## config.mk

```make
export PLATFORM = ihp-sg13g2
export DESIGN_NAME = seg7_bcd_feeder_flat
export DESIGN_NICKNAME = d
export VERILOG_FILES = /design/src/rtl/seg7_pkg.sv /design/src/rtl/seg7_bcd_feeder_if.sv /design/src/rtl/bcd_add3.sv /design/src/rtl/seg7_bcd_feeder.sv /design/src/flat_wrapper.sv
export SDC_FILE = /design/constraint.sdc
export NUM_CORES = 1
export LEC_CHECK = 0
export BUFFER_PORTS_ARGS = -buffer_cell sg13g2_buf_2
export CORE_ASPECT_RATIO = 1.1
export CORE_UTILIZATION = 50
export DETAILED_ROUTE_END_ITERATION = 10
export HOLD_SLACK_MARGIN = 0.1
export PLACE_DENSITY = 0.74
export SYNTH_ARGS = -nofsm -noshare
export SYNTH_HDL_FRONTEND = slang
export SYNTH_SLANG_ARGS = --single-unit
export TNS_END_PERCENT = 50
```

## constraint.sdc

```tcl
create_clock -name clk -period 1.83 [get_ports clk]
set_clock_uncertainty 0.05 [all_clocks]
set_input_delay 0.366 -clock clk [delete_from_list [all_inputs] [get_ports clk]]
set_output_delay 0.366 -clock clk [all_outputs]
set_load 0.03 [all_outputs]
```

## src/rtl/seg7_pkg.sv

```systemverilog
// Shared definitions for the 7-segment display path: driver register map and
// the feeder's state encoding.
package seg7_pkg;

  localparam logic [1:0] SEG7_ADDR_DATA = 2'd0;
  localparam logic [1:0] SEG7_ADDR_ON   = 2'd1;
  localparam logic [1:0] SEG7_ADDR_DP   = 2'd2;

  typedef enum logic [2:0] {
    StIdle,
    StConv,
    StWrData,
    StWrOn,
    StWrDp
  } feeder_state_e;

endpackage

```

## src/rtl/seg7_bcd_feeder_if.sv

```systemverilog
// Value input handshake plus the driver's write-only control port and overflow flag.
interface seg7_bcd_feeder_if #(
  parameter int unsigned DIGITS    = 4,
  parameter int unsigned BIN_WIDTH = 14
);
  logic                 in_valid;
  logic                 in_ready;
  logic [BIN_WIDTH-1:0] in_data;
  logic [DIGITS-1:0]    in_dp;
  logic [1:0]           ctrl_address;
  logic                 ctrl_write;
  logic [31:0]          ctrl_writedata;
  logic                 ovf;

  // master: the feeder, which masters the driver control port
  modport master (
    input  in_valid, in_data, in_dp,
    output in_ready, ctrl_address, ctrl_write, ctrl_writedata, ovf
  );

  modport slave (
    output in_valid, in_data, in_dp,
    input  in_ready, ctrl_address, ctrl_write, ctrl_writedata, ovf
  );
endinterface

```

## src/rtl/bcd_add3.sv

```systemverilog
// Double-dabble correction for one BCD nibble, applied before each left shift.
module bcd_add3 (
  input  logic [3:0] nibble,
  output logic [3:0] adjusted
);
  assign adjusted = (nibble >= 4'd5) ? nibble + 4'd3 : nibble;
endmodule

```

## src/rtl/seg7_bcd_feeder.sv

```systemverilog
// Serial binary-to-BCD converter that programs the static 7-segment driver with
// data, digit-enable and decimal-point writes after each conversion.
module seg7_bcd_feeder
  import seg7_pkg::*;
#(
  parameter int unsigned DIGITS      = 4,
  parameter int unsigned BIN_WIDTH   = 14,
  parameter bit          BLANK_ZEROS = 1'b1
) (
  input logic               clk,
  input logic               reset_n,
  seg7_bcd_feeder_if.master bus
);

  localparam int unsigned BcdW = DIGITS * 4;

  if (DIGITS < 1 || DIGITS > 8) begin : g_bad_digits
    $error("seg7_bcd_feeder: DIGITS must be in 1..8");
  end
  if (BIN_WIDTH < 1 || BIN_WIDTH > 32) begin : g_bad_width
    $error("seg7_bcd_feeder: BIN_WIDTH must be in 1..32");
  end

  feeder_state_e        state_q;
  logic [BIN_WIDTH-1:0] bin_q;
  logic [BcdW-1:0]      bcd_q;
  logic [DIGITS-1:0]    dp_q;
  logic                 ovf_flag_q;
  logic [5:0]           cnt_q;
  logic [1:0]           ctrl_address_q;
  logic                 ctrl_write_q;
  logic [31:0]          ctrl_writedata_q;
  logic                 ovf_q;

  logic [BcdW-1:0]      bcd_adj;
  logic [BcdW-1:0]      bcd_shift;
  logic [BIN_WIDTH-1:0] bin_shift;
  logic                 carry_out;
  logic                 ovf_next;
  logic [BcdW-1:0]      bcd_sat;
  logic [DIGITS-1:0]    on_mask;
  logic                 seen_nonzero;

  for (genvar g = 0; g < DIGITS; g++) begin : g_add3
    bcd_add3 u_add3 (
      .nibble   (bcd_q[4*g +: 4]),
      .adjusted (bcd_adj[4*g +: 4])
    );
  end

  assign {carry_out, bcd_shift, bin_shift} = {bcd_adj, bin_q, 1'b0};
  assign ovf_next = ovf_flag_q | carry_out;
  assign bcd_sat  = ovf_next ? {DIGITS{4'h9}} : bcd_shift;

  // bcd_q holds the saturated value once WR_DATA is reached
  always_comb begin
    on_mask      = '0;
    seen_nonzero = 1'b0;
    for (int i = DIGITS - 1; i >= 0; i--) begin
      seen_nonzero = seen_nonzero | (bcd_q[4*i +: 4] != 4'd0);
      on_mask[i]   = seen_nonzero | (i == 0) | ~BLANK_ZEROS;
    end
  end

  always_ff @(posedge clk or negedge reset_n) begin
    if (!reset_n) begin
      state_q          <= StIdle;
      bin_q            <= '0;
      bcd_q            <= '0;
      dp_q             <= '0;
      ovf_flag_q       <= 1'b0;
      cnt_q            <= '0;
      ctrl_address_q   <= SEG7_ADDR_DATA;
      ctrl_write_q     <= 1'b0;
      ctrl_writedata_q <= '0;
      ovf_q            <= 1'b0;
    end else begin
      unique case (state_q)
        StIdle: begin
          ctrl_write_q <= 1'b0;
          if (bus.in_valid) begin
            bin_q      <= bus.in_data;
            dp_q       <= bus.in_dp;
            bcd_q      <= '0;
            ovf_flag_q <= 1'b0;
            cnt_q      <= 6'(BIN_WIDTH);
            state_q    <= StConv;
          end
        end
        StConv: begin
          bin_q      <= bin_shift;
          bcd_q      <= bcd_shift;
          ovf_flag_q <= ovf_next;
          cnt_q      <= cnt_q - 6'd1;
          // Last bit: issue the data write on this edge so it lands in WR_DATA
          if (cnt_q == 6'd1) begin
            bcd_q            <= bcd_sat;
            ctrl_write_q     <= 1'b1;
            ctrl_address_q   <= SEG7_ADDR_DATA;
            ctrl_writedata_q <= 32'(bcd_sat);
            ovf_q            <= ovf_next;
            state_q          <= StWrData;
          end
        end
        StWrData: begin
          ctrl_address_q   <= SEG7_ADDR_ON;
          ctrl_writedata_q <= 32'(on_mask);
          state_q          <= StWrOn;
        end
        StWrOn: begin
          ctrl_address_q   <= SEG7_ADDR_DP;
          ctrl_writedata_q <= 32'(dp_q);
          state_q          <= StWrDp;
        end
        StWrDp: begin
          ctrl_write_q <= 1'b0;
          state_q      <= StIdle;
        end
        default: state_q <= StIdle;
      endcase
    end
  end

  assign bus.in_ready       = (state_q == StIdle);
  assign bus.ctrl_address   = ctrl_address_q;
  assign bus.ctrl_write     = ctrl_write_q;
  assign bus.ctrl_writedata = ctrl_writedata_q;
  assign bus.ovf            = ovf_q;

endmodule

```

## src/flat_wrapper.sv

```systemverilog
// flat-port wrapper written by rule: the top's interface ports become plain ports
module seg7_bcd_feeder_flat import seg7_pkg::*;
#(
  parameter int unsigned DIGITS      = 4,
  parameter int unsigned BIN_WIDTH   = 14,
  parameter bit          BLANK_ZEROS = 1'b1
)
  (clk, reset_n, bus_in_valid, bus_in_data, bus_in_dp, bus_in_ready, bus_ctrl_address, bus_ctrl_write, bus_ctrl_writedata, bus_ovf);
  seg7_bcd_feeder_if #(.DIGITS(DIGITS), .BIN_WIDTH(BIN_WIDTH)) bus_i ();
  input logic clk;
  input logic reset_n;
  input wire logic [$bits(bus_i.in_valid)-1:0] bus_in_valid;
  input wire logic [$bits(bus_i.in_data)-1:0] bus_in_data;
  input wire logic [$bits(bus_i.in_dp)-1:0] bus_in_dp;
  output wire logic [$bits(bus_i.in_ready)-1:0] bus_in_ready;
  output wire logic [$bits(bus_i.ctrl_address)-1:0] bus_ctrl_address;
  output wire logic [$bits(bus_i.ctrl_write)-1:0] bus_ctrl_write;
  output wire logic [$bits(bus_i.ctrl_writedata)-1:0] bus_ctrl_writedata;
  output wire logic [$bits(bus_i.ovf)-1:0] bus_ovf;
  assign bus_i.in_valid = bus_in_valid;
  assign bus_i.in_data = bus_in_data;
  assign bus_i.in_dp = bus_in_dp;
  assign bus_in_ready = bus_i.in_ready;
  assign bus_ctrl_address = bus_i.ctrl_address;
  assign bus_ctrl_write = bus_i.ctrl_write;
  assign bus_ctrl_writedata = bus_i.ctrl_writedata;
  assign bus_ovf = bus_i.ovf;
  seg7_bcd_feeder #(.DIGITS(DIGITS), .BIN_WIDTH(BIN_WIDTH), .BLANK_ZEROS(BLANK_ZEROS)) u_core (.clk(clk), .reset_n(reset_n), .bus(bus_i));
endmodule
```

-- After elaboration in Yosys (flattened, before gate mapping)
Cells that the tools add are included.
- bits in registers: 80
- output and inout port bits: 37
- logic and storage cells: 66
- add/sub/neg operators: 5
- $lt $le $gt $ge: 4
- eq/ne operators: 7
- multiplexer cells: 23
- bitwise gates (word level): 3
- reduce and logical (&&, ||, !) cells: 14
- operators with widths (kind ; count):
    case mux 32 bit (3 select lines) ; 1
    two-way mux 16 bit ; 3
    two-way mux 32 bit ; 1
    case mux 16 bit (2 select lines) ; 1
    case mux 14 bit (2 select lines) ; 1
    adder 4 x 2 -> 4 bit (second input constant) ; 4
    greater-or-equal comparator 4 x 3 -> 1 bit (second input constant) ; 4
    two-way mux 4 bit ; 4
    two-way mux 14 bit ; 1
    case mux 3 bit (4 select lines) ; 1
    case mux 6 bit (2 select lines) ; 1
    AND reduction 2 bit ; 6
    nonzero test 4 bit ; 3
    == test 3 x 2 -> 1 bit (second input constant) ; 2
    == test 6 x 1 -> 1 bit (second input constant) ; 1
    two-way mux 3 bit ; 2
    two-way mux 6 bit ; 1
    case mux 2 bit (3 select lines) ; 1
    subtractor 6 x 1 -> 6 bit (second input constant) ; 1
    case mux 1 bit (2 select lines) ; 2
    nonzero test 2 bit ; 2
    == test 3 x 1 -> 1 bit (second input constant) ; 1
    == test 3 bit (second input constant) ; 1
    logical NOT 3 bit ; 1
    other kinds (7) ; 10

-- Depth between registers and ports, before layout
Gate-level depths: netlist (run 1).
- depth after elaboration: 6
- depth in mapped cells: 8
- gate-level depth less buffers: 5

-- Cells and area by module
A second synthesis (run 1) with hierarchy kept.
- cells, all modules: 367
- area total of the unflattened synthesis: 6043.0 um^2
- modules (own cells, without submodules) (module ; instances ; cells an instance ; area each (um^2) ; seq. area each (um^2)):
    seg7_bcd_feeder ; 1 ; 315 ; 5469.8 ; 3135.3
    bcd_add3 ; 4 ; 13 ; 143.3 ; 0.0

-- Worst setup path after synthesis (run 1)
OpenSTA, ideal clock, no wires.
- kind: reg2reg
- start: register u_core.state_q[2]
- end: register u_core.dp_q[2]
- library setup time: 0.122 ns
- arrival: 1.002 ns
- path slack: 0.656 ns
- stages on the path, launching flop included: 7
- buffers on the path: 3
- cells stage by stage: dfrbpq_1 buf_8 nor3_2 and2_1 buf_1 buf_2 mux2_1
- word-level cells in the longest chain between the ends: 2
- ends and longest elaborated chain (what ; RTL line ; RTL):
    from (decl) ; seg7_bcd_feeder.sv:24 ; feeder_state_e state_q;
    from (signal assigned) ; seg7_bcd_feeder.sv:67 ; state_q <= StIdle;
    from (signal assigned) ; seg7_bcd_feeder.sv:87 ; state_q <= StConv;
    from (signal assigned) ; seg7_bcd_feeder.sv:102 ; state_q <= StWrData;
    logical NOT 3 bit ; n/a ;
    named net bus_in_ready ; flat_wrapper.sv:15 ; output wire logic [$bits(bus_i.in_ready)-1:0] bus_in_ready;
    AND reduction 2 bit (no source line) ; n/a ;
    to (signal assigned) ; seg7_bcd_feeder.sv:83 ; dp_q <= bus.in_dp;
    to (decl) ; seg7_bcd_feeder.sv:27 ; logic [DIGITS-1:0] dp_q;
The timed path passes the listed nets, and every way through them passes these cells.
A chain may end at the register's enable or synchronous reset.

-- Worst setup path in the final report (run 1)
- start: register u_core.cnt_q[0]
- end: register u_core.ctrl_writedata_q[0], in the netlist u_core.bus.ctrl_writedata[0]
- word-level cells in the longest chain between the ends: 3
- ends and longest elaborated chain (what ; RTL line ; RTL):
    from (decl) ; seg7_bcd_feeder.sv:29 ; logic [5:0] cnt_q;
    from (signal assigned) ; seg7_bcd_feeder.sv:86 ; cnt_q <= 6'(BIN_WIDTH);
    from (signal assigned) ; seg7_bcd_feeder.sv:94 ; cnt_q <= cnt_q - 6'd1;
    == test 6 x 1 -> 1 bit ; seg7_bcd_feeder.sv:96 ; if (cnt_q == 6'd1) begin
    != test 2 x 1 -> 1 bit (no source line) ; n/a ;
    AND reduction 2 bit (no source line) ; n/a ;
    to (signal assigned) ; seg7_bcd_feeder.sv:100 ; ctrl_writedata_q <= 32'(bcd_sat);
    to (signal assigned) ; seg7_bcd_feeder.sv:107 ; ctrl_writedata_q <= 32'(on_mask);
    to (signal assigned) ; seg7_bcd_feeder.sv:112 ; ctrl_writedata_q <= 32'(dp_q);
    to (decl) ; seg7_bcd_feeder.sv:32 ; logic [31:0] ctrl_writedata_q;
No other way between the ends.

==> results of run 1 <==
## per-stage QoR
stage / hold WS, ns / setup WS [ns]
finish: 0.154 / 0.458
global route: 0.135 / 0.310
CTS: 0.142 / 0.439
detailed placement: 0.227 / 0.449
global placement: 0.219 / 0.492
floorplan: 0.216 / 0.656
## power by group through the flow
stage          clock network (µW)  logic, µW  registers (µW)
3_3_place_gp                    0       56.4            1850
2_1_floorplan                   0       26.0            1850
3_5_place_dp                    0       57.1            1850
5_1_grt                      1120       64.1            1830
4_1_cts                      1050       57.3            1840
6_report                     1030       58.3            1840
## sequential cells by signal, summed over array words and instances, names as in the netlist
register,count
u_core.bus.ovf,1
u_core.bcd_q,16
u_core.dp_q,4
u_core.state_q,3
u_core.bus.ctrl_address,2
u_core.ovf_flag_q,1
u_core.bus.ctrl_writedata,16
u_core.bus.ctrl_write,1
u_core.cnt_q,6
u_core.bin_q,14
## layer usage
layer / track usage / share of wire / up-vias
Metal2: 0.197 / 0.53 / 1152
Metal4: 0.00445 / 0.060 / 0
Metal3: 0.110 / 0.41 / 85
Metal1: - / - / 1365
Metal5: 0 / 0 / -
## cells by family (layout without fill, tap and decap cells)
family,after synthesis,after routing,synth area share
compound gates,87,87,0.151
xor+xnor,3,3,0.00757
buf+inv,44,102,0.0627
flops,64,64,0.545
mux,8,8,0.0255
other cells,1,16,0.00126
simple gates,143,143,0.207
## layout by cell type (no fill, tap or decap)
master,synthesis,layout
xor2_1,1,1
nand2b_1,8,8
a21oi_1,18,18
buf_4,2,1
or2_1,7,7
nor2b_2,1,1
a21o_1,6,6
and3_1,2,2
xnor2_1,2,2
inv_1,10,10
nor2_1,28,28
nor3_2,1,1
nor4_1,1,1
or3_1,1,1
dfrbpq_1,64,64
nand2_1,60,60
o21ai_1,38,38
a21oi_2,1,1
buf_2,7,41
and4_1,1,1
nor2b_1,5,5
nor4_2,1,1
mux2_2,1,1
buf_1,22,33
a221oi_1,3,3
inv_2,1,1
a22oi_1,21,21
tielo,1,16
nand2_2,3,3
nor3_1,6,6
mux2_1,7,7
nand3b_1,1,1
buf_8,2,16
nand3_1,13,13
and2_1,3,3
and2_2,1,1
## area by class of cell
type	count	area [µm²]
clock buffer	17	392
fill	617	4590
inverter	11	61.7
multi-input combinational	241	2250
sequential	64	3140
tie	16	116
timing repair buffer	74	611
## worst max-delay path, cell delays in order (launching register included)
cell and delay [ns]:
dfrbpq_1 0.22, nand2b_1 0.09, nor4_2 0.31, a21oi_2 0.21, buf_1 0.16, a221oi_1 0.11
a21o_1 0.10
## worst max path at each step
stage,slack (ns),start,end
after floorplan,0.66,u_core.state_q[2]$_DFFE_PN0P_,u_core.dp_q[2]$_DFFE_PN0P_
after global placement,0.49,u_core.cnt_q[3]$_DFFE_PN0P_,u_core.bus.ctrl_writedata[0]$_DFFE_PN0P_
after detailed placement,0.45,u_core.cnt_q[3]$_DFFE_PN0P_,u_core.bus.ctrl_writedata[0]$_DFFE_PN0P_
after CTS,0.44,u_core.cnt_q[3]$_DFFE_PN0P_,u_core.bus.ctrl_writedata[0]$_DFFE_PN0P_
after global routing,0.31,u_core.cnt_q[0]$_DFFE_PN0P_,u_core.bus.ctrl_writedata[0]$_DFFE_PN0P_
final,0.46,u_core.cnt_q[0]$_DFFE_PN0P_,u_core.bus.ctrl_writedata[0]$_DFFE_PN0P_
==> metrics.md, run 1 <==
| Metric | Value |
|---|---|
| Slew @ Worst Pin | `roughly 0.34 ns` |
| I/O pin cnt | `58` |
| Failing checks | `max-fanout violations` |
| FF-to-FF Start | `u_core.cnt_q[0]$_DFFE_PN0P_` |
| Die width | `137 µm` |
| Final Wtd Congestion | `roughly 0.52` |
| Internal reg-to-reg setup slack | `0.46 ns` |
| Area Overhead vs Synth | `14.1%` |
| Total number of vias | `2,602` |
| Startpoint Class | `register` |
| Number of max-slew violations in the final report | `0` |
| Metal3 WL | `4.27 mm` |
| Number of clock sinks | `64` |
| Post-synth top area cell | `dfrbpq_1` |
| Ys Warns | `1` |
| Post-Place Cell Area | `0.00618 mm²` |
| Clock latency at the later pin of the worst-skew pair | `about 0.34 ns` |
| Startpoint of the most critical hold path | `bus_in_data[0]` |
| Detailed Place HPWL | `8.14 mm` |
| Avg Inst Size Synth | `about 16 µm²` |
| Top cell types by occurrence after synthesis | `dfrbpq_1 (64), nand2_1 (60), o21ai_1 (38), nor2_1 (28), buf_1 (22)` |
| Required time at the worst-slack endpoint | `2.00 ns` |
| Max Clock Freq | `729 MHz` |
| Max Buffers Root-to-Sink | `2` |
| Routed wire length | `10.5 mm` |
| Vias in the first global route | `2,665` |
| Hold Crit Class | `input port to register` |
| Sequential area share after synthesis | `0.545` |
| Maximum resistive drop on vdd | `4530 µV` |
| Total of max-cap violations | `0` |
| Fraction of power spent switching nets | `0.142` |
| Level count of the clock H-tree | `4` |
| Number of cells on the worst hold path | `3` |
| RSZ-0062 raised after global routing | `no` |
| Clock transition at the register clock pins on the worst setup and hold paths after CTS | `0.03 ns` |
| Ratio of cells with drive above 1 in the final layout | `0.161` |
| DRC violation total after the first TritonRoute iteration | `about 220` |
| Capturing element type of the critical path | `register` |
| Metal4 layer wire length in the routed design | `629 µm` |
| Well-tap cell count | `0` |
| Antenna violations before repair | `0` |
| Wire length on Metal2 | `approximately 5.6 mm` |
| Ranking of synthesized cells by area | `dfrbpq_1 (54%), nand2_1 (7.6%), o21ai_1 (6.0%)` |
| Number of buffers added on ports | `a little over 40` |
| Lkg Pwr | `0.321 µW` |
| Inserted Clock Buffers | `17` |
| WS Path Type | `register to register` |
| Leading cell type by number of instances after synthesis | `dfrbpq_1` |
| Number of detailed-routing iterations run before antenna repair | `4` |
| Count of placed standard cells including taps | `406` |
| Total number of nets in the final design | `roughly 450` |
| Core Rows | `29` |
| Total global routing overflow | `0` |
| Cell chosen for the clock root | `buf_4` |
| Hold Violations, Final | `0` |
| Capture endpoint of the worst hold path | `u_core.bin_q[0]$_DFFE_PN0P_` |
| Power density relative to cell area | `445 mW/mm²` |
| Die area | `0.0203 mm²` |
| Core box area | `0.0112 mm²` |
| Flip-flop cell with the highest count after synthesis | `dfrbpq_1` |
| Wire length of the first global-routing pass | `16.9 mm` |
| PostCTS Resize Cnt | `0` |
| Clock network fraction of total power | `0.352` |
| Count of inserted antenna diode cells | `0` |
| Power after layout | `2920 µW` |
| Final setup violation count | `0` |
| Path depth of the worst reg2reg path | `6` |
| Max-fanout violation count | `1` |
| Synth unique cells | `36` |
| Share of the clock period used by the worst path after layout | `0.750` |
| Mapped Cells | `350` |
| Pin count of the biggest net entering global routing | `17` |
| Yosys reg bits | `64` |
| Die Height | `approximately 150 µm` |
| Capture instance of the worst register-to-register path | `u_core.bus.ctrl_writedata[0]$_DFFE_PN0P_` |
| Sequential share of power | `0.628` |
| Post-DRT Antenna Nets | `0` |
| Data arrival time of the critical path | `1.54 ns` |
| Clock tree from TritonCTS | `built` |
| Combinational share of power | `0.020` |
| Setup tns final | `0 ns` |
| Total GRT Usage | `0.0746` |
| Starting density of the core | `0.516` |
| Non-Filler Cell Area, Final | `0.00657 mm²` |
| Final critical path time including I/O delays and setup | `1.37 ns` |
| Max-slew headroom | `0.863` |
| Post-synth top area share | `0.545` |
| Routed len/inst | `24.7 µm` |
| Switching pwr | `about 410 µW` |
| Internal power summed over all cells | `2510 µW` |
| Hold-fix buffers, CTS | `0` |
| Core Util, Final | `0.589` |
| Post-Synthesis Cell Area | `~0.0058 mm²` |
| Result of the run | `finished with violations` |
| Crit Path Max Fanout | `8` |
| Mean number of vias per cell | `6.15` |
| Number of buffers inserted to repair setup after CTS | `0` |
| Number of remaining DRC errors | `0` |
| Post-route non-filler standard cell count | `423` |
Power figures use the tool's default switching activity.
==> run 2, diff against run 1 <==
==> constraint.sdc (replaced) <==
create_clock -name clk -period 1.3 [get_ports clk]
set_clock_uncertainty 0.05 [all_clocks]
set_input_delay 0.26 -clock clk [delete_from_list [all_inputs] [get_ports clk]]
set_output_delay 0.26 -clock clk [all_outputs]
set_load 0.03 [all_outputs]
==> run 2 against run 1 <==
  * The flow still finishes with violations (max-fanout violations)
  * Utilization up 4.7 points
  * Flip-flop and latch count unchanged
  * Global-route usage about the same
  * Worst hold slack worse by 0.015 ns
  * Die area unchanged
  * Non-clock buffer count up 37
  * Routed wire length up 2.2%
  * Final area up 7.9%
  * Combinational power up 110%
  * Final cell count up 8.7%
  * Setup slack worse by 0.35 ns
  * Critical path type unchanged
==> metrics.md, run 2 (synthesis gave the netlist of run 1 again) <==
| Metric | Value |
|---|---|
| Result of the run | `finished with violations` |
| Failing checks | `max-fanout violations` |
| Final Wtd Congestion | `0.519 (+0.58%)` |
| Mean number of vias per cell | `5.95 (-3.3%)` |
| Final critical path time including I/O delays and setup | `1.19 ns (-0.180 ns)` |
| Starting density of the core | `0.516 (unchanged)` |
| Internal reg-to-reg setup slack | `0.11 ns (-0.35 ns)` |
| Core box area | `0.0112 mm² (unchanged)` |
| Number of clock sinks | `64 (unchanged)` |
| Total of max-cap violations | `0 (unchanged)` |
| Number of buffers added on ports | `41 (unchanged)` |
| Post-DRT Antenna Nets | `0 (unchanged)` |
| Number of remaining DRC errors | `0 (unchanged)` |
| Total number of vias | `2,736 (+5.1%)` |
| Clock tree from TritonCTS | `built` |
| Setup tns final | `0 ns (unchanged)` |
| Well-tap cell count | `0 (unchanged)` |
| Die area | `0.0203 mm² (unchanged)` |
| Total global routing overflow | `0 (unchanged)` |
| Startpoint of the most critical hold path | `bus_in_valid` |
| Power after layout | `4160 µW (+42%)` |
| Crit Path Max Fanout | `8 (unchanged)` |
| Routed len/inst | `23.3 µm (-6.1%)` |
| Die Height | `148 µm (unchanged)` |
| Pin count of the biggest net entering global routing | `17 (unchanged)` |
| Capture instance of the worst register-to-register path | `u_core.bin_q[10]$_DFFE_PN0P_` |
| DRC violation total after the first TritonRoute iteration | `165 (-24%)` |
| Total number of nets in the final design | `483 (+8.3%)` |
| Inserted Clock Buffers | `17 (unchanged)` |
| Hold Crit Class | `input port to register` |
| Wire length of the first global-routing pass | `16.8 mm (-0.51%)` |
| I/O pin cnt | `58 (unchanged)` |
| Max-slew headroom | `0.909 (+0.0461)` |
| Power density relative to cell area | `586 mW/mm² (+32%)` |
| Startpoint Class | `register` |
| Path depth of the worst reg2reg path | `6 (unchanged)` |
| Cell chosen for the clock root | `buf_4` |
| Ratio of cells with drive above 1 in the final layout | `0.183 (+0.0219)` |
| Number of cells on the worst hold path | `3 (unchanged)` |
| Final setup violation count | `0 (unchanged)` |
| Number of max-slew violations in the final report | `0 (unchanged)` |
| Routed wire length | `10.7 mm (+2.2%)` |
| Count of inserted antenna diode cells | `0 (unchanged)` |
| Capturing element type of the critical path | `register` |
| Max Clock Freq | `839 MHz (+15%)` |
| Share of the clock period used by the worst path after layout | `0.916 (+0.167)` |
| Hold Violations, Final | `0 (unchanged)` |
| Required time at the worst-slack endpoint | `1.46 ns (-0.54 ns)` |
| Level count of the clock H-tree | `4 (unchanged)` |
| Clock latency at the later pin of the worst-skew pair | `0.33 ns (about the same)` |
| Data arrival time of the critical path | `1.35 ns (-0.19 ns)` |
| Layout filler cell count | `550 (-11%)` |
| FF-to-FF Start | `u_core.state_q[0]$_DFFE_PN0P_` |
| Maximum resistive drop on vdd | `4770 µV (+5.3%)` |
| Clock transition at the register clock pins on the worst setup and hold paths after CTS | `0.03 ns (about the same)` |
| Total GRT Usage | `0.0742 (-0.000447)` |
| Most frequent cells in the layout | `dfrbpq_1 (63), nand2_1 (60), buf_2 (50)` |
| Detailed Place HPWL | `8.00 mm (-1.8%)` |
| Die width | `137 µm (unchanged)` |
| Core Rows | `29 (unchanged)` |
| Lkg Pwr | `0.304 µW (-5.2%)` |
| Max-fanout violation count | `1 (unchanged)` |
| Slew @ Worst Pin | `0.228 ns (-0.115 ns)` |
| WS Path Type | `register to register` |
| Number of detailed-routing iterations run before antenna repair | `4 (unchanged)` |
| Leading cell type in the layout, fill and taps excluded | `dfrbpq_1` |
| RSZ-0062 raised after global routing | `no` |
| Area Overhead vs Synth | `23.2%` |
| Max Buffers Root-to-Sink | `2 (unchanged)` |
| Antenna violations before repair | `0 (unchanged)` |
| Vias in the first global route | `2,758 (+3.5%)` |
| Capture endpoint of the worst hold path | `u_core.state_q[0]$_DFFE_PN0P_` |
-- run 2: changes by cell type in the layout (fill, tap and decap cells not counted) --
cell	change
buf_8	+2
dfrbpq_2	+1
dlygate4sd3_1	+19
dfrbpq_1	-1
buf_2	+9
buf_1	+3
buf_4	+4
-- run 2: final cells by class --
cell class | count | area (µm²) | share of cell area
clock buffer | 17 | 392 | 0.0553
multi-input combinational | 241 | 2250 | 0.318
sequential | 64 | 3140 | 0.443
timing repair buffer | 111 | 1130 | 0.159
tie | 16 | 116 | 0.0164
inverter | 11 | 61.7 | 0.00870
-- run 2: worst max path at each step --
stage / from / endpoint / slack [ns] / depth (start not counted)
CTS: u_core.state_q[2]$_DFFE_PN0P_ / bus_in_ready / 0.04 / 2
detailed placement: u_core.cnt_q[5]$_DFFE_PN0P_ / u_core.bus.ctrl_writedata[4]$_DFFE_PN0P_ / 0.07 / 6
floorplan: u_core.state_q[2]$_DFFE_PN0P_ / u_core.dp_q[2]$_DFFE_PN0P_ / 0.13 / 6
global placement: u_core.cnt_q[3]$_DFFE_PN0P_ / u_core.bus.ctrl_writedata[4]$_DFFE_PN0P_ / 0.09 / 6
global route: u_core.state_q[0]$_DFFE_PN0P_ / u_core.bin_q[10]$_DFFE_PN0P_ / 0.03 / 6
finish: u_core.state_q[0]$_DFFE_PN0P_ / u_core.bin_q[10]$_DFFE_PN0P_ / 0.11 / 6
-- run 2: worst max-delay path: stages, from the launching register on --
cell and delay, ns:
dfrbpq_1 0.23, nor2b_2 0.19, and2_1 0.12, buf_2 0.12, buf_1 0.19, a22oi_1 0.12, nand2_1 0.06
-- run 2: per-stage QoR --
step           cells  setup WS (ns)  instance area [µm²]  hold slack, ns   util
4_1_cts          449         0.0431                 7000           0.136  0.627
5_1_grt          460         0.0326                 7090           0.125  0.635
3_3_place_gp     413         0.0894                 6300           0.219  0.564
3_5_place_dp     413         0.0654                 6300           0.225  0.564
6_report         460          0.109                 7090           0.140  0.635
2_1_floorplan    365          0.126                 5860           0.216      -
-- run 2: where the power goes --
group / total (µW) / switching (µW) / internal [µW]
logic: 122 / 67.2 / 54.4
registers: 2590 / 0 / 2590
clock network: 1450 / 523 / 925
total: 4160 / 590 / 3560
-- run 2: layer usage --
layer / vias to the layer above / routed length (µm) / GRT usage
Metal1: 1439 / - / -
Metal2: 1238 / 5890 / 0.197
Metal3: 59 / 4360 / 0.109
Metal4: 0 / 448 / 0.00351
Metal5: - / 0 / 0
-- run 2: what timing repair did --
item	CTS	global route
setup buffers	0	11
setup endpoints to repair	0	32
hold buffers	19	0
gates resized for setup	0	2
hold endpoints to repair	21	0
==> run 3, diff against run 2 <==
--- a/config.mk
+++ b/config.mk
@@ -7,6 +7,7 @@
 export LEC_CHECK = 0
 export BUFFER_PORTS_ARGS = -buffer_cell sg13g2_buf_2
 export CORE_ASPECT_RATIO = 1.1
+export CORE_MARGIN = 20
 export CORE_UTILIZATION = 50
 export DETAILED_ROUTE_END_ITERATION = 10
 export HOLD_SLACK_MARGIN = 0.1
==> run 3 against run 2 <==
  * Largest cell class unchanged
  * Die area up 7.2%
  * The flow still finishes with violations (max-fanout violations)
  * Critical path type is now register to output pin
  * Sequential share of layout area up 0.41 points
  * Setup slack worse by 0.042 ns
  * Routed wire length down 1.4%
  * Global-route usage down 0.45 points
==> metrics.md, run 3 (synthesis gave the netlist of run 1 again) <==
| Metric | Value |
|---|---|
| Routed len/inst | `23.4 µm (+0.54%)` |
| Die Height | `153 µm (+3.4%)` |
| Post-DRT Antenna Nets | `0 (unchanged)` |
| Final Wtd Congestion | `0.518 (-0.17%)` |
| Max-fanout violation count | `1 (unchanged)` |
| Fraction of power spent switching nets | `0.141 (-0.00137)` |
| Number of clock sinks | `64 (unchanged)` |
| Clock latency at the later pin of the worst-skew pair | `0.33 ns (about the same)` |
| Setup tns final | `0 ns (unchanged)` |
| WS Path Type | `register to output pin` |
| Vias in the first global route | `2,667 (-3.3%)` |
| Capturing element type of the critical path | `output pin` |
| Wire length of the first global-routing pass | `17.0 mm (+0.94%)` |
| Failing checks | `max-fanout violations` |
| Hold Violations, Final | `0 (unchanged)` |
| Total GRT Usage | `0.0697 (-0.00450)` |
| Combinational share of power | `0.029 (about the same)` |
| Slowest stage cell, crit path | `dfrbpq_1` |
| Critical path launch point | `u_core.state_q[2]$_DFFE_PN0P_` |
| Slew @ Worst Pin | `0.211 ns (-0.0174 ns)` |
| Max incr delay on CP | `0.23 ns (about the same)` |
| Well-tap cell count | `0 (unchanged)` |
| Clock transition at the register clock pins on the worst setup and hold paths after CTS | `0.03 ns (about the same)` |
| Total global routing overflow | `0 (unchanged)` |
| Crit Path Max Fanout | `6 (-2)` |
| Clock tree from TritonCTS | `built` |
| Final setup margin | `0.0668 ns (-0.0418 ns)` |
| Maximum resistive drop on vdd | `7080 µV (+48%)` |
| Switching pwr | `583 µW (-1.2%)` |
| Total number of nets in the final design | `474 (-1.9%)` |
| Final critical path time including I/O delays and setup | `1.23 ns (+0.0418 ns)` |
| Share of the clock period used by the worst path after layout | `0.949 (+0.0321)` |
| Die area | `0.0217 mm² (+7.2%)` |
| Max-slew headroom | `0.916 (+0.00694)` |
| Number of remaining DRC errors | `0 (unchanged)` |
| Most frequent cells in the layout | `dfrbpq_1 (64), nand2_1 (60), buf_2 (49)` |
| Leading cell type in the layout, fill and taps excluded | `dfrbpq_1` |
| I/O pin cnt | `58 (unchanged)` |
| Max Clock Freq | `811 MHz (-3.4%)` |
| Clock network fraction of total power | `0.348 (about the same)` |
| Total number of vias | `2,643 (-3.4%)` |
| Lkg Pwr | `0.310 µW (+1.9%)` |
| Area taken by multi-input logic gates | `0.00225 mm² (unchanged)` |
| Mean number of vias per cell | `5.86 (-1.5%)` |
| Number of detailed-routing iterations run before antenna repair | `4 (unchanged)` |
| Internal reg-to-reg setup slack | `0.10 ns (about the same)` |
| Cell chosen for the clock root | `buf_4` |
| Starting density of the core | `0.516 (unchanged)` |
| Count of inserted antenna diode cells | `0 (unchanged)` |
| Power density relative to cell area | `591 mW/mm² (+0.75%)` |
| Critical path cell sequence | `nor3_2 -> buf_2` |
| Layout filler cell count | `552 (+0.36%)` |
| Pre-CTS setup slack | `0.103 ns (+0.0379 ns)` |
| Hold Crit Class | `input port to asynchronous set/reset pin` |
| Inserted Clock Buffers | `17 (unchanged)` |
| Number of max-slew violations in the final report | `0 (unchanged)` |
| Total of max-cap violations | `0 (unchanged)` |
| Reg area | `0.00314 mm² (about the same)` |
| Internal power summed over all cells | `3560 µW (about the same)` |
| Antenna violations before repair | `0 (unchanged)` |
| Core Rows | `29 (unchanged)` |
| Core box area | `0.0112 mm² (unchanged)` |
| Area Overhead vs Synth | `22.0%` |
| Required time at the worst-slack endpoint | `0.99 ns (-0.47 ns)` |
| Sequential share of power | `0.624 (+0.002)` |
| Ratio of cells with drive above 1 in the final layout | `0.182 (-0.000791)` |
| DRC violation total after the first TritonRoute iteration | `105 (-36%)` |
| FF-to-FF Start | `u_core.state_q[0]$_DFFE_PN0P_` |
| Data arrival time of the critical path | `0.92 ns (-0.43 ns)` |
| Die width | `142 µm (+3.6%)` |
| Startpoint Class | `register` |
| Capture instance of the worst register-to-register path | `u_core.bin_q[12]$_DFFE_PN0P_` |
| Path depth of the worst reg2reg path | `6 (unchanged)` |
| Number of buffers added on ports | `41 (unchanged)` |
| Result of the run | `finished with violations` |
| Level count of the clock H-tree | `4 (unchanged)` |
| Final setup violation count | `0 (unchanged)` |
| Detailed Place HPWL | `7.94 mm (-0.68%)` |
| Routed wire length | `10.5 mm (-1.4%)` |
| Max Buffers Root-to-Sink | `2 (unchanged)` |
| Pin count of the biggest net entering global routing | `17 (unchanged)` |
| RSZ-0062 raised after global routing | `no` |
==> run 3: cell types whose count changed in the layout (fill, tap and decap cells not counted) <==
cell | previous run | this run
buf_1 | 36 | 29
buf_2 | 50 | 49
buf_4 | 5 | 4
buf_8 | 18 | 19
dfrbpq_1 | 63 | 64
dfrbpq_2 | 1 | 0
dlygate4sd3_1 | 19 | 18
==> run 3: what timing repair did <==
item | CTS | global route
hold buffers | 18 | 0
resized for setup | 0 | 0
setup buffers | 0 | 2
endpoints found under the hold margin | 18 | 0
setup endpoints to repair | 0 | 3
==> run 3: worst max-delay path by stage <==
stage | endpoint | cells past startpoint | slack, ns
2_1_floorplan | u_core.dp_q[2]$_DFFE_PN0P_ | 6 | 0.13
3_3_place_gp | u_core.bus.ctrl_writedata[8]$_DFFE_PN0P_ | 7 | 0.12
3_5_place_dp | u_core.bin_q[9]$_DFFE_PN0P_ | 6 | 0.10
4_1_cts | bus_in_ready | 2 | 0.06
5_1_grt | u_core.bin_q[12]$_DFFE_PN0P_ | 6 | 0.0009
6_report | bus_in_ready | 2 | 0.07
==> run 3: layer usage <==
| metal | vias to the layer above | part of all wire | wire, µm | global-route usage |
|---|---|---|---|---|
| Metal1 | 1423 | - | - | - |
| Metal2 | 1156 | 0.56 | 5940 | 0.184 |
| Metal3 | 64 | 0.41 | 4280 | 0.103 |
| Metal4 | 0 | 0.031 | 324 | 0 |
| Metal5 | - | 0 | 0 | 0 |
==> run 3: per-stage QoR <==
stage                     area, µm²  std cells   util  total power [µW]  hold WS [ns]
final                          7020        451  0.629              4150         0.141
after global routing           7020        451  0.629              4270         0.134
after CTS                      7000        449  0.627              4170         0.138
after detailed placement       6310        414  0.566              2690         0.223
after global placement         6310        414  0.566              2690         0.221
after floorplan                5860        365      -              2650         0.216
==> run 3: final cells by class <==
cell class | count | area share
Clock buffer | 17 | 0.0558
Timing Repair Buffer | 102 | 0.151
Multi-Input combinational cell | 241 | 0.321
Sequential cell | 64 | 0.447
Inverter | 11 | 0.00879
Tie cell | 16 | 0.0165
==> run 3: critical path: cells and delay by family (launching register included) <==
kind	cells	cell delay (ns)
flops	1	0.23
simple gates	1	0.19
buf+inv	1	0.17
==> run 3: power by group through the flow <==
| stage | Combinational [µW] | Clock, µW | Sequential, µW |
|---|---|---|---|
| after floorplan | 36.6 | 0 | 2610 |
| after global placement | 82.7 | 0 | 2610 |
| after detailed placement | 83.6 | 0 | 2610 |
| after CTS | 116 | 1470 | 2580 |
| after global routing | 129 | 1560 | 2580 |
| final | 119 | 1440 | 2590 |
